===== config.mk =====
export PLATFORM = asap7
export DESIGN_NAME = piso_serializer
export DESIGN_NICKNAME = d
export VERILOG_FILES = /design/src/rtl/piso_serializer.sv
export SDC_FILE = /design/constraint.sdc
export NUM_CORES = 1
export LEC_CHECK = 0
export ABC_AREA = 1
export BUFFER_PORTS_ARGS = -buffer_cell BUFx4_ASAP7_75t_R
export CORE_ASPECT_RATIO = 1.4
export CORE_UTILIZATION = 45
export CORNER = WC
export DETAILED_ROUTE_END_ITERATION = 6
export PLACE_DENSITY = 0.66
export RECOVER_POWER = 50
export SLEW_MARGIN = 20
export SYNTH_ARGS = -nofsm -noshare
export SYNTH_HDL_FRONTEND = slang
export SYNTH_SLANG_ARGS = --single-unit
export TNS_END_PERCENT = 30

===== constraint.sdc =====
# times in ps, capacitances in fF
create_clock -name clk -period 680 [get_ports clk]
set_clock_uncertainty 10 [all_clocks]
set_input_delay 102 -clock clk [delete_from_list [all_inputs] [get_ports clk]]
set_output_delay 102 -clock clk [all_outputs]
set_load 5 [all_outputs]

===== src/rtl/piso_serializer.sv =====
// ============================================================================
// Module   : piso_serializer
// Brief    : Parallel-in serial-out stage with a one-word holding buffer,
//            start-of-word strobe and bit-valid qualifier.
// Revision : 1.0 - initial release
// ============================================================================
`default_nettype none

module piso_serializer #(
  parameter int N         = 8,
  parameter bit MSB_FIRST = 1'b1
) (
  input  logic         clk,
  input  logic         rst,
  input  logic [N-1:0] in_data,
  input  logic         in_valid,
  output logic         in_ready,
  output logic         out,
  output logic         out_valid,
  output logic         sof,
  output logic         busy
);

  localparam int              c_cw   = (N > 1) ? $clog2(N) : 1;
  localparam logic [c_cw-1:0] c_last = c_cw'(N - 1);

  typedef enum logic [0:0] {
    IDLE  = 1'b0,
    SHIFT = 1'b1
  } state_t;

  state_t          r_state;
  logic [N-1:0]    r_shreg;
  logic [N-1:0]    r_hold;
  logic            r_hold_full;
  logic [c_cw-1:0] r_cnt;

  logic [N-1:0]    w_shifted;
  logic            w_out;
  logic            w_accept;

  // Shift toward whichever end feeds the serial output; vacated bits fill with 0
  generate
    if (MSB_FIRST) begin : g_msb_first
      assign w_shifted = {r_shreg[N-2:0], 1'b0};
      assign w_out     = r_shreg[N-1];
    end else begin : g_lsb_first
      assign w_shifted = {1'b0, r_shreg[N-1:1]};
      assign w_out     = r_shreg[0];
    end
  endgenerate

  assign in_ready  = !r_hold_full;
  assign w_accept  = in_valid && !r_hold_full;
  assign out       = w_out;
  assign out_valid = (r_state == SHIFT);
  assign sof       = (r_state == SHIFT) && (r_cnt == '0);
  assign busy      = (r_state == SHIFT) || r_hold_full;

  always_ff @(posedge clk or negedge rst) begin
    if (!rst) begin
      r_state     <= IDLE;
      r_shreg     <= '0;
      r_hold      <= '0;
      r_hold_full <= 1'b0;
      r_cnt       <= '0;
    end else begin
      case (r_state)
        IDLE: begin
          if (w_accept) begin
            r_shreg <= in_data;
            r_cnt   <= '0;
            r_state <= SHIFT;
          end
        end
        SHIFT: begin
          if (r_cnt != c_last) begin
            r_shreg <= w_shifted;
            r_cnt   <= r_cnt + 1'b1;
            if (w_accept) begin
              r_hold      <= in_data;
              r_hold_full <= 1'b1;
            end
          end else if (r_hold_full) begin
            r_shreg     <= r_hold;
            r_hold_full <= 1'b0;
            r_cnt       <= '0;
          end else if (w_accept) begin
            r_shreg <= in_data;
            r_cnt   <= '0;
          end else begin
            // Final shift flushes the last bit so the line idles at 0
            r_shreg <= w_shifted;
            r_cnt   <= '0;
            r_state <= IDLE;
          end
        end
        default: r_state <= IDLE;
      endcase
    end
  end

endmodule

`default_nettype wire


**Yosys cells after proc, flatten, opt, wreduce, memory -nomap -nowiden**

Index checks and enable logic that the tools add are counted.

- Bits in registers: 21
- Bits of input ports: 11
- Word-level logic and storage cells: 31

- Add/sub/neg operators: 1
- Equal/unequal tests: 3
- Mux-type cells: 14
- Bitwise gates (word level): 1
- Reductions and logical operators: 7

Operators with widths:

| operator | count |
|---|---|
| 8-bit two-way mux | 4 |
| 8-bit case mux with 2 select lines | 1 |
| 3-bit two-way mux | 2 |
| 3-bit case mux with 2 select lines | 1 |
| 1-bit two-way mux | 5 |
| 2-bit != test, second input constant | 2 |
| 3-bit by 1-bit adder with 3-bit output, second input constant | 1 |
| 3-bit logical NOT | 1 |
| 3-bit != test, second input constant | 1 |
| 3-bit AND reduction | 1 |
| 1-bit logical AND | 2 |
| 1-bit case mux with 2 select lines | 1 |
| 2-bit AND reduction | 1 |
| 1-bit logical NOT | 1 |
| 1-bit logical OR | 1 |
| 1-bit NOT | 1 |

**Depth between registers and ports, before layout**

Gate-level depths: netlist of the first run.

- Word-level depth: 6
- Mapped depth: 6
- Gate-level depth less buffers: 5

**Worst setup path after synthesis of the first run**

OpenSTA, ideal clock, no wires.

- Path type: register to register
- Start point: reg r_hold_full
- End point: reg r_shreg[3]
- Library setup time: 36.6 ps
- Arrival: 353.7 ps
- Setup slack: 279.7 ps
- Cell stages (with the launch flop): 6
- Buffers on the path: 1
- Path through: DFFASRHQNx1 > NAND2x2 > BUFx3 > AND3x1 > AOI21x1 > NAND2x2

- Longest elaborated chain between the ends: 6
- Elaborated cells between the ends (all ways): 7

Ends and longest elaborated chain:

| element | line | source |
|---|---|---|
| start, declared | 35 | `logic r_hold_full;` |
| start signal, assigned | 65 | `r_hold_full <= 1'b0;` |
| start signal, assigned | 82 | `r_hold_full <= 1'b1;` |
| start signal, assigned | 86 | `r_hold_full <= 1'b0;` |
| 1-bit logical NOT | 54 | `assign w_accept = in_valid && !r_hold_full;` |
| 1-bit logical AND | 54 |  |
| 8-bit two-way mux | 88 | `end else if (w_accept) begin` |
| 8-bit two-way mux | 84 | `end else if (r_hold_full) begin` |
| 8-bit two-way mux | 77 | `if (r_cnt != c_last) begin` |
| 8-bit case mux with 2 select lines | 68 | `case (r_state)` |
| end signal, assigned | 78 | `r_shreg <= w_shifted;` |
| end signal, assigned | 85 | `r_shreg <= r_hold;` |
| end signal, assigned | 89 | `r_shreg <= in_data;` |
| end, declared | 33 | `logic [N-1:0] r_shreg;` |

Parallel ways exist; a longest one is shown, timed or not.
A chain may end at the register's enable or synchronous reset.

**Worst setup path after layout of the first run**

- Start point: reg r_state, in the netlist out_valid
- End point: out out_valid

RTL lines:

| element | line | source |
|---|---|---|
| start, declared | 32 | `state_t r_state;` |
| start signal, assigned | 62 | `r_state <= IDLE;` |
| start signal, assigned | 73 | `r_state <= SHIFT;` |
| start signal, assigned | 95 | `r_state <= IDLE;` |
| end, declared | 19 | `output logic out_valid,` |

No word-level cell between the ends.

==> results of run 1 <==
worst reg2reg max path: cells and delay by family (launching register included):
family	cells	stage delay [ps]
AOI/OAI and AO/OA	2	127
buffers and inverters	1	75
DFF	1	175
and+or+nand+nor	1	25
worst max-delay path by stage:
| stage | from | end | slack [ps] |
|---|---|---|---|
| after floorplan | r_hold_full | r_shreg[3] | 280 |
| after global placement | out_valid | r_shreg[5] | 251 |
| after detailed placement | out_valid | r_shreg[4] | 250 |
| after CTS | out_valid | out_valid | 174 |
| after global routing | out_valid | out_valid | 156 |
| final | out_valid | out_valid | 175 |
flip-flops by register name, summed over array words and instances (netlist names):
register,cells
r_hold,8
r_shreg,8
r_cnt,3
out_valid,1
r_hold_full,1
final cells by class:
cell class,instances,area share [%]
Multi-Input combinational cell,82,40.7
Sequential cell,21,34.5
Clock buffer,4,1.26
Inverter,30,5.94
Timing Repair Buffer,15,6.51
Tie cell,21,3.98
Tap cell,56,7.08
logic make-up after synthesis:
family                    after synthesis  synth area share [%]
DFF                                    21                  41.1
buffers and inverters                  37                  10.2
other                                   1                 0.226
AOI/OAI and AO/OA                      45                  26.9
and+or+nand+nor                        36                  20.8
xor gates and xnor gates                1                 0.828
stage by stage:
step / power [mW] / instance area (sq um) / cells / util [%]
after CTS: 0.149 / 23.1 / 229 / 55.5
after floorplan: 0.127 / 20.3 / 161 / -
after detailed placement: 0.136 / 22.8 / 225 / 54.8
final: 0.148 / 23.1 / 229 / 55.4
after global placement: 0.135 / 22.8 / 225 / 54.8
after global routing: 0.154 / 23.1 / 229 / 55.4
cells in the final DEF, fill, tap and decap left out:
master       instances
OAI21x1             23
XNOR2x2              1
INVx3                2
AOI21x1             15
TIEHIx1             21
AO21x1               2
NAND2x1              5
OR3x1                1
BUFx2                5
NAND2x2              8
DFFASRHQNx1         21
INVx1               28
AND2x2               1
NOR2x1              10
AND3x1               8
OA21x2               2
OA211x2              1
BUFx4               14
OAI22x1              2
NAND3x2              1
NOR3x2               1
OR2x2                1
power by group through the flow:
stage	Clock [mW]	Combinational [mW]	Sequential, mW
floorplan	0	0.0716	0.0556
global placement	0	0.0769	0.0584
detailed placement	0	0.0776	0.0586
CTS	0.0138	0.0776	0.0578
global route	0.0142	0.0808	0.0587
finish	0.0135	0.0767	0.0575
per-layer routing:
metal	wire (microns)	global-route usage [%]	vias up
M7	0	0	-
M4	17	1.39	12
M2	119	11.7	676
M1	-	-	484
M3	170	11.9	44
M5	12	1.98	0
M6	0	0	0
==> results_dict.tcl, run 1 <==
set metrics [dict create \
    status "completed" \
    cts.sinks 21 \
    ctsHtreeMaxLevel 1 \
    critPathBufInv 2 \
    drtPass1Iterations 2 \
    drv_slew 0 \
    worstPathRequired_ps 568 \
    layout.nets 185 \
    worstPathCellList "INVx3 -> BUFx4" \
    place_ws_ps 250 \
    dieHeight_microns 9.76 \
    n_antenna_cell 0 \
    synth_seq_cells 21 \
    crit_slowest_cell "DFFASRHQNx1" \
    drc_errors 0 \
    dieWidth_microns 7.55 \
    cts_root_buf "BUFx2" \
    whs_ps 34.0 \
    synth-main-ff-cell "DFFASRHQNx1" \
    ant_nets 0 \
    crit_family "flip-flops" \
    fp.coreArea_sq_um 41.6 \
    cp.arrival_ps 393 \
    start_util_pct 46.5 \
    yosysTopAreaCell "DFFASRHQNx1" \
    tns_ps 0 \
    die_area_sq_um 73.7 \
    synth.area.top_cells "DFFASRHQNx1, OAI21x1, AOI21x1" \
    max-cap-violations 0 \
    yosys-top-cells-count "INVx1, OAI21x1, DFFASRHQNx1" \
    regArea_sq_um 7.96 \
    cts_resized 0 \
    finalSetupViolations 0 \
    clkSlewWorstSetupHoldPaths_ps 58 \
    crit_type "register to output pin" \
    pin_count 16 \
    p_sw_share_pct 47.4 \
    yosysMostFrequentCell "INVx1" \
    yosysSeqAreaShare_pct 41.1 \
    postCtsSetupBuffers 0 \
    cts-buffers-inserted 3 \
    cp.depth 2 \
    critPathLaunchType "register" \
    combPwrFrac_pct 51.9 \
    track_usage_pct 5.60 \
    clkPwrFrac_pct 9.2 \
    sequentialPowerShare_pct 38.9 \
    port_buffers 15 \
    relSlewSlack_pct 41.6 \
    place_hpwl_microns 242 \
    grt_pass1_wl_microns 542 \
    via_count 1216 \
    postCtsHoldBufs 0 \
    clockBufferDepth 2 \
    worstReg2RegStart "out_valid" \
    syn_area_sq_um 19.4 \
    grt_max_degree 22 \
    switchingPower_mw 0.0701 \
    rows 28 \
    wirelength_microns 320 \
    p_leak_nw 210 \
    setup_ws_ps 175 \
    areaGrowthSynthToFinish_pct 19.1 \
    layout-drive-gt1-share_pct 21.4 \
    grt_setup_unrepaired "false" \
    grt_pass1_vias 1220 \
    worst_r2r_endpoint "r_shreg[3]" \
    wire_per_inst_microns 1.40 \
    power.internal_mw 0.0775 \
    fin_crit_sh_pct 74.3 \
    synth-async-reset-ratio_pct 100 \
    gp_congestion 0.481 \
    syn_inst 141 \
    hp-class "input port to asynchronous set/reset pin" \
    yosys_warnings 1 \
    period_needed_ps 505 \
    synth_top_area_share_pct 41.1 \
    r2r_slack_ps 243 \
    cpPeakStageDelay_ps 175 \
    final-hold-violation-count 0 \
    timing.fmax_mhz 1980 \
    power_density_nw_per_um2 6400 \
    irDropWorstVdd_v 0.00297 \
    drt_iter0_drc 10 \
    worstMarginPinSlew_ps 187 \
    fill_cells 223 \
    synth_area_per_cell_sq_um 0.137 \
    cts_tree "done" \
    r2r_cells 4 \
    vias_per_cell 5.31 \
    clk_latency_ps 71 \
    synth_cell_types 23 \
    multi_input_area_sq_um 9.40 \
    crit_fanout 15 \
    grt_overflow 0 \
    worstSetupEndpointType "output pin" \
]
Power figures use the tool's default switching activity.
==> inputs of run 2 (changes only) <==
==> constraint.sdc (replaced) <==
# times in ps, capacitances in fF
create_clock -name clk -period 490 [get_ports clk]
set_clock_uncertainty 10 [all_clocks]
set_input_delay 73.5 -clock clk [delete_from_list [all_inputs] [get_ports clk]]
set_output_delay 73.5 -clock clk [all_outputs]
set_load 5 [all_outputs]
==> results_dict.tcl, run 2 (synthesis results as in run 1) <==
set metrics [dict create \
    status "completed" \
    final_common_cell "INVx1" \
    period_needed_ps 434 \
    r2r_cells 5 \
    pin_count 16 \
    drtPass1Iterations 2 \
    place_ws_ps 84.5 \
    finalSetupViolations 0 \
    regArea_sq_um 7.96 \
    crit_family "flip-flops" \
    cp.depth 4 \
    crit_slowest_cell "DFFASRHQNx1" \
    cpPeakStageDelay_ps 137 \
    critPathBufInv 2 \
    largestRegisters "r_hold x8, r_shreg x8, r_cnt x3" \
    clockBufferDepth 2 \
    vias_per_cell 5.39 \
    start_util_pct 46.5 \
    drc_errors 0 \
    grt_setup_unrepaired "false" \
    cts_resized 0 \
    worstMarginPinSlew_ps 157 \
    clkSlewWorstSetupHoldPaths_ps 58 \
    worst_r2r_endpoint "r_shreg[7]" \
    cts.sinks 21 \
    relSlewSlack_pct 51.0 \
    grt_max_degree 22 \
    clk_latency_ps 71 \
    drv_slew 0 \
    timing.fmax_mhz 2300 \
    rows 28 \
    hp-class "input port to register" \
    hp-start "in_data[6]" \
    worstPathRequired_ps 407 \
    cts_root_buf "BUFx2" \
    cts-buffers-inserted 3 \
    die_area_sq_um 73.7 \
    post-place-cells 227 \
    max-cap-violations 0 \
    areaGrowthSynthToFinish_pct 20.2 \
    fin_crit_sh_pct 88.7 \
    tns_ps 0 \
    dieHeight_microns 9.76 \
    worstReg2RegStart "r_cnt[1]" \
    grt_overflow 0 \
    dieWidth_microns 7.55 \
    ant_nets 0 \
    fill_cells 247 \
    postCtsSetupBuffers 0 \
    irDropWorstVdd_v 0.00463 \
    grt_pass1_vias 1283 \
    design_area_sq_um 23.3 \
    r2r_slack_ps 78 \
    cp.arrival_ps 351 \
    port_buffers 15 \
    multi_input_area_sq_um 9.40 \
    holdPathStages 3 \
    track_usage_pct 5.96 \
    stdcell_count 232 \
    gp_congestion 0.484 \
    cts_tree "done" \
    layout-drive-gt1-share_pct 22.7 \
    final-hold-violation-count 0 \
    via_count 1251 \
    wire_per_inst_microns 1.43 \
    critPathLaunchType "register" \
    crit_fanout 4 \
    worstSetupEndpointType "output pin" \
    n_antenna_cell 0 \
    ctsHtreeMaxLevel 1 \
    grt_pass1_wl_microns 576 \
    drt_iter0_drc 17 \
    layout.cells.most_common_list "INVx1, OAI21x1, DFFASRHQNx1, TIEHIx1, AOI21x1" \
    place_hpwl_microns 248 \
    crit_type "register to output pin" \
    fp.coreArea_sq_um 41.6 \
    worstPathCellList "INVx1 -> NOR2x1 -> AND3x1 -> BUFx4" \
    wirelength_microns 332 \
    worstHoldEndpoint "r_hold[6]" \
    setup_ws_ps 55.6 \
    place_area_sq_um 23.0 \
    power_density_nw_per_um2 8900 \
    p_leak_nw 214 \
    layout.nets 188 \
]
==> run 2: cell types whose count changed in the layout (fill, tap and decap cells not counted), sizes merged <==
cell,change
BUF,+3
==> run 2: final cells by class <==
cell class	instances	share of cell area [%]
sequential	21	34.2
tap	56	7.01
clock buffer	4	1.25
tie	21	3.94
timing repair buffer	18	7.38
multi-input combinational	82	40.4
inverter	30	5.88
==> run 2: report_power, final <==
part           leakage [nW]  total, mW  switching [mW]  internal, mW
sequential             47.0     0.0785          0.0181        0.0603
combinational           163      0.110          0.0680        0.0420
clock                  3.77     0.0187          0.0122       0.00648
==> run 2: worst max path at each step <==
stage	from	to	slack (ps)
global route	r_cnt[0]	sof	38
floorplan	r_hold_full	r_shreg[3]	90
global placement	r_cnt[1]	r_shreg[3]	84
CTS	r_cnt[0]	sof	52
detailed placement	r_cnt[1]	r_shreg[6]	84
finish	r_cnt[0]	sof	56
==> run 2: per-layer routing <==
metal,track usage (%),up-vias,wire length [microns]
M1,-,490,-
M4,1.28,12,20
M3,12.5,48,177
M2,12.9,701,122
M7,0,-,0
M6,0,0,0
M5,2.21,0,12
==> run 2: timing repair <==
action | 4_1_cts | 5_1_grt
endpoints found under the setup margin | 0 | 0
endpoints found under the hold margin | 21 | 0
hold buffers | 1 | 0
==> run 2: per-stage QoR <==
step | util, % | hold WS, ps | power (mW)
after global placement | 55.2 | 83.9 | 0.189
after CTS | 56.1 | 16.3 | 0.209
after global routing | 56.0 | 19.5 | 0.217
after floorplan | - | 35.3 | 0.176
after detailed placement | 55.2 | 84.2 | 0.191
final | 56.0 | 22.5 | 0.207
==> run 2: tightest hold or removal path, cell delays in order <==
cell and delay (ps):
BUFx4 35, INVx1 15, OAI21x1 13
